### src/rtl/toggle_handshake_rx_pkg.sv
// ---------------------------------------------------------------------------
// toggle_handshake_rx_pkg
// Shared definitions for the toggle-handshake receiver: the FSM state
// encoding, default parameter values and the toggle edge helper.
// ---------------------------------------------------------------------------
package toggle_handshake_rx_pkg;

  // Receiver states: IDLE waits for a request toggle, HOLD presents a word.
  typedef enum logic {
    ST_IDLE = 1'b0,
    ST_HOLD = 1'b1
  } state_t;

  localparam int DEFAULT_SYNC_STAGES = 2;
  localparam int DEFAULT_DATA_WIDTH  = 16;
  localparam int DEFAULT_COUNT_WIDTH = 8;

  // A two-phase request is signalled by any level change, so the edge is
  // simply the difference between the current and previous synced level.
  function automatic logic tgl_edge(input logic cur, input logic prev);
    return cur ^ prev;
  endfunction

endpackage

### src/rtl/toggle_handshake_rx_if.sv
// ---------------------------------------------------------------------------
// toggle_handshake_rx_if
// Bundles the sender-side toggle handshake, the downstream valid/ready
// stream and the status/control signals of the receiver.
//   slave  : the receiver (drives ack_tgl, out_*, event_pulse, overflow,
//            xfer_count)
//   master : the environment (drives req_tgl, req_data, out_ready,
//            clear_overflow)
// ---------------------------------------------------------------------------
interface toggle_handshake_rx_if #(
  parameter int DATA_WIDTH  = 16,
  parameter int COUNT_WIDTH = 8
);
  logic                   req_tgl;
  logic [DATA_WIDTH-1:0]  req_data;
  logic                   ack_tgl;
  logic                   out_valid;
  logic [DATA_WIDTH-1:0]  out_data;
  logic                   out_ready;
  logic                   event_pulse;
  logic                   overflow;
  logic                   clear_overflow;
  logic [COUNT_WIDTH-1:0] xfer_count;

  modport slave (
    input  req_tgl, req_data, out_ready, clear_overflow,
    output ack_tgl, out_valid, out_data, event_pulse, overflow, xfer_count
  );

  modport master (
    output req_tgl, req_data, out_ready, clear_overflow,
    input  ack_tgl, out_valid, out_data, event_pulse, overflow, xfer_count
  );
endinterface

### src/rtl/toggle_handshake_rx_toggle_sync.sv
// ---------------------------------------------------------------------------
// toggle_sync
// Multi-flop synchroniser for a single toggle level crossing clock domains.
// Also usable on the sender side to bring ack_tgl back.
// Ports:
//   i_clk   : destination clock
//   i_rst_n : asynchronous active-low reset (chain clears to 0)
//   i_d     : asynchronous input level
//   o_q     : synchronised level (STAGES clocks of latency)
// ---------------------------------------------------------------------------
module toggle_sync #(
  parameter int STAGES = 2
) (
  input  logic i_clk,
  input  logic i_rst_n,
  input  logic i_d,
  output logic o_q
);

  logic [STAGES-1:0] r_chain;

  // Shift the asynchronous level through the flop chain.
  always_ff @(posedge i_clk or negedge i_rst_n) begin
    if (!i_rst_n) begin
      r_chain <= '0;
    end else begin
      r_chain <= {r_chain[STAGES-2:0], i_d};
    end
  end

  assign o_q = r_chain[STAGES-1];

endmodule

### src/rtl/toggle_handshake_rx.sv
// ---------------------------------------------------------------------------
// toggle_handshake_rx
// Receiving end of a two-phase toggle handshake. The request toggle is
// synchronised, each level change captures req_data, the word is offered
// downstream with valid/ready and an acknowledge toggle is returned once it
// has been consumed. A toggle arriving while a word is still held is
// dropped and flagged in the sticky overflow bit.
// Ports:
//   clock   : sole clock, rising edge
//   reset_n : asynchronous active-low reset
//   bus     : toggle_handshake_rx_if.slave (req_tgl/req_data in, ack_tgl,
//             out_valid/out_data with out_ready, event_pulse, overflow with
//             clear_overflow, xfer_count)
// All outputs come straight from flops.
// ---------------------------------------------------------------------------
module toggle_handshake_rx
  import toggle_handshake_rx_pkg::*;
#(
  parameter int SYNC_STAGES = DEFAULT_SYNC_STAGES,
  parameter int DATA_WIDTH  = DEFAULT_DATA_WIDTH,
  parameter int COUNT_WIDTH = DEFAULT_COUNT_WIDTH
) (
  input  logic                  clock,
  input  logic                  reset_n,
  toggle_handshake_rx_if.slave  bus
);

  logic                   w_sync;
  logic                   w_edge;
  logic                   w_accept;
  logic                   r_prev;
  logic                   r_event;
  state_t                 r_state;
  logic                   r_valid;
  logic [DATA_WIDTH-1:0]  r_data;
  logic                   r_ack;
  logic [COUNT_WIDTH-1:0] r_count;
  logic                   r_overflow;

  toggle_sync #(
    .STAGES (SYNC_STAGES)
  ) u_req_sync (
    .i_clk   (clock),
    .i_rst_n (reset_n),
    .i_d     (bus.req_tgl),
    .o_q     (w_sync)
  );

  assign w_edge   = tgl_edge(w_sync, r_prev);
  assign w_accept = r_valid & bus.out_ready;

  // Remember the last synced level and register the edge as event_pulse.
  always_ff @(posedge clock or negedge reset_n) begin
    if (!reset_n) begin
      r_prev  <= 1'b0;
      r_event <= 1'b0;
    end else begin
      r_prev  <= w_sync;
      r_event <= w_edge;
    end
  end

  // Receiver FSM: capture on a toggle in IDLE, release and ack on accept.
  always_ff @(posedge clock or negedge reset_n) begin
    if (!reset_n) begin
      r_state <= ST_IDLE;
      r_valid <= 1'b0;
      r_data  <= '0;
      r_ack   <= 1'b0;
      r_count <= '0;
    end else begin
      case (r_state)
        ST_IDLE: begin
          if (w_edge) begin
            r_data  <= bus.req_data;
            r_valid <= 1'b1;
            r_state <= ST_HOLD;
          end else begin
            r_state <= ST_IDLE;
          end
        end
        ST_HOLD: begin
          // A toggle seen here is dropped; only the accept changes state.
          if (w_accept) begin
            r_valid <= 1'b0;
            r_ack   <= ~r_ack;
            r_count <= r_count + {{(COUNT_WIDTH-1){1'b0}}, 1'b1};
            r_state <= ST_IDLE;
          end else begin
            r_state <= ST_HOLD;
          end
        end
        default: begin
          r_state <= ST_IDLE;
          r_valid <= 1'b0;
        end
      endcase
    end
  end

  // Sticky overflow: a toggle while holding sets it, and set beats clear.
  always_ff @(posedge clock or negedge reset_n) begin
    if (!reset_n) begin
      r_overflow <= 1'b0;
    end else if (w_edge && (r_state == ST_HOLD)) begin
      r_overflow <= 1'b1;
    end else if (bus.clear_overflow) begin
      r_overflow <= 1'b0;
    end else begin
      r_overflow <= r_overflow;
    end
  end

  assign bus.ack_tgl     = r_ack;
  assign bus.out_valid   = r_valid;
  assign bus.out_data    = r_data;
  assign bus.event_pulse = r_event;
  assign bus.overflow    = r_overflow;
  assign bus.xfer_count  = r_count;

endmodule

### src/flat_wrapper.sv
// flat-port wrapper written by rule: the top's interface ports become plain ports
module toggle_handshake_rx_flat import toggle_handshake_rx_pkg::*;
#(
  parameter int SYNC_STAGES = DEFAULT_SYNC_STAGES,
  parameter int DATA_WIDTH  = DEFAULT_DATA_WIDTH,
  parameter int COUNT_WIDTH = DEFAULT_COUNT_WIDTH
)
  (clock, reset_n, bus_req_tgl, bus_req_data, bus_out_ready, bus_clear_overflow, bus_ack_tgl, bus_out_valid, bus_out_data, bus_event_pulse, bus_overflow, bus_xfer_count);
  toggle_handshake_rx_if #(.DATA_WIDTH(DATA_WIDTH), .COUNT_WIDTH(COUNT_WIDTH)) bus_i ();
  input  logic clock;
  input  logic reset_n;
  input wire logic [$bits(bus_i.req_tgl)-1:0] bus_req_tgl;
  input wire logic [$bits(bus_i.req_data)-1:0] bus_req_data;
  input wire logic [$bits(bus_i.out_ready)-1:0] bus_out_ready;
  input wire logic [$bits(bus_i.clear_overflow)-1:0] bus_clear_overflow;
  output wire logic [$bits(bus_i.ack_tgl)-1:0] bus_ack_tgl;
  output wire logic [$bits(bus_i.out_valid)-1:0] bus_out_valid;
  output wire logic [$bits(bus_i.out_data)-1:0] bus_out_data;
  output wire logic [$bits(bus_i.event_pulse)-1:0] bus_event_pulse;
  output wire logic [$bits(bus_i.overflow)-1:0] bus_overflow;
  output wire logic [$bits(bus_i.xfer_count)-1:0] bus_xfer_count;
  assign bus_i.req_tgl = bus_req_tgl;
  assign bus_i.req_data = bus_req_data;
  assign bus_i.out_ready = bus_out_ready;
  assign bus_i.clear_overflow = bus_clear_overflow;
  assign bus_ack_tgl = bus_i.ack_tgl;
  assign bus_out_valid = bus_i.out_valid;
  assign bus_out_data = bus_i.out_data;
  assign bus_event_pulse = bus_i.event_pulse;
  assign bus_overflow = bus_i.overflow;
  assign bus_xfer_count = bus_i.xfer_count;
  toggle_handshake_rx #(.SYNC_STAGES(SYNC_STAGES), .DATA_WIDTH(DATA_WIDTH), .COUNT_WIDTH(COUNT_WIDTH)) u_core (.clock(clock), .reset_n(reset_n), .bus(bus_i));
endmodule
### config.mk
export PLATFORM = ihp-sg13g2
export DESIGN_NAME = toggle_handshake_rx_flat
export DESIGN_NICKNAME = d
export VERILOG_FILES = /design/src/rtl/toggle_handshake_rx_pkg.sv /design/src/rtl/toggle_handshake_rx_if.sv /design/src/rtl/toggle_handshake_rx_toggle_sync.sv /design/src/rtl/toggle_handshake_rx.sv /design/src/flat_wrapper.sv
export SDC_FILE = /design/constraint.sdc
export NUM_CORES = 1
export LEC_CHECK = 0
export ABC_AREA = 1
export BUFFER_PORTS_ARGS = -buffer_cell sg13g2_buf_4
export CAP_MARGIN = 20
export CORE_UTILIZATION = 49
export CTS_CLUSTER_DIAMETER = 150
export DETAILED_ROUTE_END_ITERATION = 16
export PLACE_DENSITY_LB_ADDON = 0.3
export SLEW_MARGIN = 20
export SYNTH_ARGS = -nofsm -noshare
export SYNTH_HDL_FRONTEND = slang
export SYNTH_HIERARCHICAL = 1
export SYNTH_SLANG_ARGS = --single-unit
### constraint.sdc
create_clock -name clock -period 1 [get_ports clock]
set_input_delay 0 -clock clock [delete_from_list [all_inputs] [get_ports clock]]
set_output_delay 0 -clock clock [all_outputs]
set_load 0.02 [all_outputs]
==> impl_results.md, run 1 <==
- RSZ-0062 raised after global routing: false
- Grt ovf: 0
- Global routing usage summed across all routing layers: 6.185%
- Clock tree from TritonCTS: done
- Cell type of the slowest stage on the worst timing path: sg13g2_dfrbpq_1
- Final cycle utilization of the critical path: 90.04%
- Die width: 102.3 um
- Setup skew after layout: 0.004545 ns
- Area of the core: 4287 um2
- Total vias in the final route: 866
- Most common cell type on the critical path: sg13g2_nand2_2
- Drc violations: 0
- Max Cap Violations: 0
- Number of max-fanout violations in the final report: 0
- Syn Std Cell Area: 2221 um2
- GR Metal3 Demand/Resource: 9.935%
- Ports: 49
- Metal3 routed wirelength: 1.907 mm
- Headroom to the max-slew limit: 91.41%
- Yosys reg bits: 32
- Post-detailed-route count of antenna-violating nets: 0
- Vias per cell: 5.248
- Power density cells: 1375 nW/um2
- Multi-input combinational cell area: 591.5 um2
- Most frequent cells in the layout: 50 x sg13g2_buf_4, 32 x sg13g2_dfrbpq_1, 19 x sg13g2_dlygate4sd3_1
- 1st-iter DRT viols: 50
- Data arrival at the endpoint of the critical path: 1.02 ns
- Number of sinks handled by clock tree synthesis: 32
- Metal4 routed WL: 2 um
- Lkg Pwr: 92.23 nW
- Run status: finished clean
- CP Data Required Time: 1.12 ns
- Critical path buffer and inverter count: 2
- Port Buf Inserts: 48
- Largest net degree at the start of global routing: 9
- Highest ir drop seen on vdd: 0.009082 V
- Clk Tree Root Cell: sg13g2_buf_2
- Global-route wire length before repair: 6.789 mm
- Clock slew at reported path FFs: 0.05 ns
- Busiest layer in global routing: Metal2
- Antenna violations before repair: 0
- Final-report hold violation count: 0
- Number of placement rows: 17
- Routed length per instance: 25.19 um
- Largest delay share family, worst path: simple AND/OR/NAND/NOR gates
- # H-tree levels: 3
- Max Fanout on Critical Path: 7
- Growth of design area from synthesis to finish: 51.23%
- Setup TNS: 0 ns
- Type of the most critical hold path: input port to flop
- Unique cell type count in the Yosys netlist: 19
- Delay of the slowest cell on the worst path: 0.20 ns
- Worst slew pin tran: 0.2153 ns
- Die Outline Area: 10,470 um2
- Yosys synthesis warning count: 5
- Total Routed Length: 4.157 mm
- Critical Path, Cell by Cell: or2_1, nand2_2, inv_4, nand2_2, buf_4, mux2_2
- Filler Cell Count: 165
- Via count of the first global-routing pass: 1,041
- Count of pins over their slew limit: 0
- Clock Path Buffers: 2
- Area of all sequential standard cells: 1568 um2
- Die height: 102.3 um
- CP Launch Type: flop
- Count of inserted antenna diode cells: 0
- DP Wirelength: 3.171 mm
- Metal2 routing resource usage after global routing: 15.56%
- TritonCTS Buffers: 9
- Number of detailed-route iterations in the first pass: 4
- Starting utilization of the core area: 51.80%
- Global routing Metal4 resource utilization: 0%
- Num tapcells: 0
- Highest clock rate: 1111 MHz
- Weighted congestion reported at the end of routability-driven placement: 0.5418
- Kind of capture point of the worst setup path: flop
- Syn nets: 103
- Gate count after technology mapping: 82
- Final hold slack: 0.06218 ns
- Commonest non-fill, non-tap cell in the layout: sg13g2_buf_4
- Final min period: 0.9004 ns
- Insertion delay of the later-clocked pin in the worst-skew pair: 0.23 ns
- Sequential-to-total area share from yosys stat: 70.59%
- Share of post-route cells with drive strength above 1: 42.42%
- Number of setup violations in the final report: 0
- Critical setup path kind: flop to flop
- Average cell area after synthesis: 27.08 um2
- Post-route Metal2 wirelength: 2.247 mm
- Post-layout net count: 188
==> final timing paths <==
check,start,endpoint,slack (ns),cells past startpoint
hold / removal,bus_out_ready,u_core/bus.xfer_count[3],0.06,4
setup reg to reg,u_core/u_req_sync/r_chain[1],u_core/bus.out_data[0],0.1,6
max in group asynchronous,reset_n,u_core/bus.out_data[0],0.39,3
setup / recovery,u_core/u_req_sync/r_chain[1],u_core/bus.out_data[0],0.1,6
min in group asynchronous,reset_n,u_core/bus.ack_tgl,0.33,2
hold reg to reg,u_core/u_req_sync/r_chain[0],u_core/u_req_sync/r_chain[1],0.20,0
==> metrics by stage <==
stage	setup slack, ns	total power, mW	instances	util [%]	instance area [um2]
finish	0.09963	4.616	165	78.33	3358
detailed placement	0.09353	4.157	137	68.94	2956
CTS	0.07203	4.635	165	78.08	3348
global route	0.01662	4.833	165	78.33	3358
global placement	0.1261	4.128	137	68.94	2956
floorplan	0.07425	3.381	82	-	2221
==> where the power goes <==
group          total [mW]  internal, mW  switching (mW)
Clock               0.439         0.176           0.263
Combinational        1.51         0.883           0.628
Sequential           2.67          2.44           0.231
Total                4.62          3.49            1.12
==> cells by family after synthesis <==
family | after synthesis | synth area share [%]
AO/OA/AOI/OAI | 5 | 2.042
buffers and inverters | 7 | 2.778
XOR/XNOR | 7 | 4.575
flip-flops | 32 | 70.59
AND/OR/NAND/NOR | 15 | 6.373
multiplexers | 16 | 13.64
==> state kept, by name (all words and copies together), names as in the netlist <==
name	count
u_core/bus.out_data	16
u_core/u_req_sync/r_chain	2
u_core/r_prev	1
u_core/bus.event_pulse	1
u_core/bus.out_valid	1
u_core/bus.ack_tgl	1
u_core/r_state	1
u_core/bus.overflow	1
u_core/bus.xfer_count	8
==> layer usage <==
metal | share of wire (%) | vias up
Metal1 | - | 471
Metal5 | 0 | -
Metal4 | 0.048 | 0
Metal2 | 54 | 393
Metal3 | 46 | 2
==> synthesized netlist by cell type <==
cell	count	area, um2
sg13g2_dfrbpq_1	32	1568
sg13g2_mux2_1	9	163.3
sg13g2_mux2_2	7	139.7
sg13g2_xnor2_1	6	87.09
sg13g2_inv_1	5	27.22
sg13g2_a21oi_1	3	27.22
sg13g2_nand3_1	3	27.22
sg13g2_nand2_1	2	14.52
sg13g2_nand2_2	2	21.77
sg13g2_nand4_1	2	21.77
sg13g2_nor2b_1	2	18.14
sg13g2_o21ai_1	2	18.14
sg13g2_buf_8	1	23.59
sg13g2_inv_4	1	10.89
sg13g2_nand2b_1	1	9.072
sg13g2_nor2_2	1	10.89
sg13g2_nor3_1	1	9.072
sg13g2_or2_1	1	9.072
sg13g2_xor2_1	1	14.52
==> timing repair <==
action,in CTS,in global routing
setup endpoints to repair,0,9
setup buffers,0,0
hold buffers,19,0
hold endpoints to repair,20,0
gates resized for setup,0,2
==> cell type report <==
| type | count | share of cell area (%) |
|---|---|---|
| flip-flops and latches | 32 | 46.68 |
| clock buffers | 9 | 2.431 |
| inverters | 6 | 1.135 |
| multi-input cells | 43 | 17.61 |
| repair buffers | 75 | 32.14 |
==> tightest hold or removal path, stage by stage <==
cell and delay, ns:
sg13g2_buf_4 0.06, sg13g2_nand3_1 0.08, sg13g2_nor2_2 0.07, sg13g2_xnor2_1 0.05
(Power assumes the default switching activity.)
==> inputs of run 2 (changes only) <==
--- a/config.mk
+++ b/config.mk
@@ -8,7 +8,7 @@
 export ABC_AREA = 1
 export BUFFER_PORTS_ARGS = -buffer_cell sg13g2_buf_4
 export CAP_MARGIN = 20
-export CORE_UTILIZATION = 49
+export CORE_UTILIZATION = 52
 export CTS_CLUSTER_DIAMETER = 150
 export DETAILED_ROUTE_END_ITERATION = 16
 export PLACE_DENSITY_LB_ADDON = 0.3
==> constraint.sdc (replaced) <==
create_clock -name clock -period 1.1 [get_ports clock]
set_input_delay 0 -clock clock [delete_from_list [all_inputs] [get_ports clock]]
set_output_delay 0 -clock clock [all_outputs]
set_load 0.02 [all_outputs]
==> impl_results.md, run 2 (same netlist as run 1, synthesis figures left out) <==
- Post-layout net count: 189 (+0.53%)
- CP Launch Type: flop
- Ports: 49 (unchanged)
- DP Wirelength: 3.509 mm (+11%)
- Clock slew at reported path FFs: 0.05 ns (about the same)
- Vias per cell: 5.566 (+6.1%)
- Count of placed standard cells in the final layout, fillers left out: 166 (+0.61%)
- Gate power share: 33.0% (+0.3 points)
- Area of the core: 3919 um2 (-8.6%)
- Worst slew pin tran: 0.2270 ns (+0.01178 ns)
- Clk network pwr share: 9.4% (about the same)
- Min-Delay Endpoint: u_core/bus.xfer_count[3]
- Num tapcells: 0 (unchanged)
- Max Cap Violations: 0 (unchanged)
- Number of sinks handled by clock tree synthesis: 32 (unchanged)
- Part of the power in registers: 57.6% (-0.2 points)
- Largest delay share family, worst path: simple AND/OR/NAND/NOR gates
- Power density cells: 1264 nW/um2 (-8.0%)
- Post-CTS Resized: 0 (unchanged)
- Number of max-fanout violations in the final report: 0 (unchanged)
- Number of placement rows: 16 (-1)
- Number of setup buffers added after CTS: 0 (unchanged)
- CP Data Required Time: 1.20 ns (+0.08 ns)
- Count of inserted antenna diode cells: 0 (unchanged)
- Clock tree from TritonCTS: done
- Internal Power: 3.167 mW (-9.3%)
- Data arrival at the endpoint of the critical path: 1.06 ns (+0.04 ns)
- Core utilization of the finished layout: 85.60% (+7.3 points)
- Post-detailed-route count of antenna-violating nets: 0 (unchanged)
- Total vias in the final route: 924 (+6.7%)
- Commonest non-fill, non-tap cell in the layout: sg13g2_buf_4
- Worst setup margin: 0.1453 ns (+0.04562 ns)
- Routed length per instance: 28.74 um (+14%)
- Kind of capture point of the worst setup path: flop
- Insertion delay of the later-clocked pin in the worst-skew pair: 0.22 ns (about the same)
- Most frequent cells in the layout: 48 x sg13g2_buf_4, 32 x sg13g2_dfrbpq_1, 19 x sg13g2_dlygate4sd3_1
- Setup skew after layout: 0.003397 ns (-0.001147 ns)
- Final min period: 0.9547 ns (+0.05438 ns)
- Terminus of the critical flop-to-flop path: u_core/bus.out_data[13]
- Run status: finished clean
- Post-cts hold buffer count: 19 (unchanged)
- TritonCTS Buffers: 9 (unchanged)
- Largest register FFs: 16 (unchanged)
- Critical register-to-register path startpoint: u_core/u_req_sync/r_chain[1]
- Headroom to the max-slew limit: 90.94% (-0.47 points)
- Global routing usage summed across all routing layers: 6.921% (+0.74 points)
- Highest ir drop seen on vdd: 0.005729 V (-37%)
- GR Metal3 Demand/Resource: 9.872% (-0.063 points)
- Number of detailed-route iterations in the first pass: 4 (unchanged)
- Weighted congestion reported at the end of routability-driven placement: 0.5149 (-5.0%)
- Antenna violations before repair: 0 (unchanged)
- Filler Cell Count: 122 (-26%)
- Global-route wire length before repair: 7.056 mm (+3.9%)
- Die height: 100.4 um (-1.9%)
- Delay of the slowest cell on the worst path: 0.19 ns (about the same)
- Switching share of total power: 25.32% (+1.0 points)
- Clock Path Buffers: 2 (unchanged)
- Critical path buffer and inverter count: 2 (unchanged)
- Critical hold path startpoint: bus_out_ready
- 1st-iter DRT viols: 31 (-38%)
- Type of the most critical hold path: input port to flop
- Number of setup violations in the final report: 0 (unchanged)
- Final-report hold violation count: 0 (unchanged)
- Total Routed Length: 4.771 mm (+15%)
- Final cycle utilization of the critical path: 86.80% (-3.2 points)
- Instance area after placement: 2963 um2 (+0.25%)
- Cell depth of the worst setup path: 6 (unchanged)
- Area of all placed cells without fillers: 3355 um2 (-0.11%)
- Clk Tree Root Cell: sg13g2_buf_2
- Max Fanout on Critical Path: 8 (+1)
- Setup TNS: 0 ns (unchanged)
- Die Outline Area: 10,070 um2 (-3.8%)
- RSZ-0062 raised after global routing: false
- Global routing Metal4 resource utilization: 0% (unchanged)
- Cell count after placement: 138 (+0.73%)
- Net switching power figure: 1.074 mW (-4.4%)
- Hold path depth: 4 (unchanged)
- Die width: 100.4 um (-1.9%)
- Most common cell type on the critical path: sg13g2_nand2_2
- Place WS: 0.1810 ns (+0.08747 ns)
- Via count of the first global-routing pass: 958 (-8.0%)
- Share of post-route cells with drive strength above 1: 42.17% (-0.26 points)
- Drc violations: 0 (unchanged)
- # H-tree levels: 3 (unchanged)
- Lkg Pwr: 71.49 nW (-22%)
- R2R cell count: 6 (unchanged)
- Largest net degree at the start of global routing: 9 (unchanged)
- Critical setup path kind: flop to flop
- Metal2 routing resource usage after global routing: 18.96% (+3.4 points)
- Starting utilization of the core area: 56.67% (+4.9 points)
- Highest clock rate: 1047 MHz (-5.7%)
- Minimum setup slack among reg-to-reg paths: 0.15 ns (+0.05 ns)
- Growth of design area from synthesis to finish: 51.06%
- Port Buf Inserts: 48 (unchanged)
- Critical Path, Cell by Cell: or2_1, nand2_2, inv_4, nand2_2, buf_2, mux2_1
- Busiest layer in global routing: Metal2
- Grt ovf: 0 (unchanged)
- Count of pins over their slew limit: 0 (unchanged)
- Cell type of the slowest stage on the worst timing path: sg13g2_dfrbpq_1
==> run 2: cell count changes in the layout (fill, tap and decap cells not counted) <==
cell / previous run / this run
sg13g2_buf_1: 6 / 7
sg13g2_buf_2: 9 / 11
sg13g2_buf_4: 50 / 48
==> run 2: final cells by class <==
type	count	area, um2	area share, %
multi-input cells	43	591.5	17.63
repair buffers	76	1076	32.07
inverters	6	38.10	1.136
flip-flops and latches	32	1568	46.73
clock buffers	9	81.65	2.434
==> run 2: worst max path at each step <==
stage | endpoint | startpoint | slack (ns)
final | u_core/bus.out_data[13] | u_core/u_req_sync/r_chain[1] | 0.15
after global routing | u_core/bus.out_data[13] | u_core/r_prev | 0.09
after CTS | u_core/bus.out_data[7] | u_core/u_req_sync/r_chain[1] | 0.16
after detailed placement | u_core/bus.out_data[7] | u_core/u_req_sync/r_chain[1] | 0.18
after global placement | u_core/bus.out_data[9] | u_core/u_req_sync/r_chain[1] | 0.22
after floorplan | u_core/bus.xfer_count[6] | u_core/bus.out_valid | 0.17
==> run 2: worst register-to-register path: cells and delay by family (launching register included) <==
family | cells | stage delay, ns
buffers and inverters | 2 | 0.21
DFF | 1 | 0.19
muxes | 1 | 0.17
and+or+nand+nor | 3 | 0.26
==> run 2: stage by stage <==
step,power (mW),hold slack [ns]
floorplan,3.074,0.03223
global placement,3.747,0.09196
detailed placement,3.814,0.09208
CTS,4.258,0.07209
global route,4.398,0.09147
finish,4.241,0.09569
==> run 2: power by group through the flow <==
stage | registers (mW) | clock network, mW | logic [mW]
finish | 2.44 | 0.399 | 1.40
global route | 2.47 | 0.446 | 1.48
CTS | 2.44 | 0.407 | 1.41
detailed placement | 2.46 | 0 | 1.35
global placement | 2.42 | 0 | 1.32
floorplan | 2.65 | 0 | 0.420
==> run 2: routing by layer <==
metal	vias up	wire length, um
Metal5	-	12
Metal4	3	99
Metal3	23	1952
Metal2	428	2707
Metal1	470	-
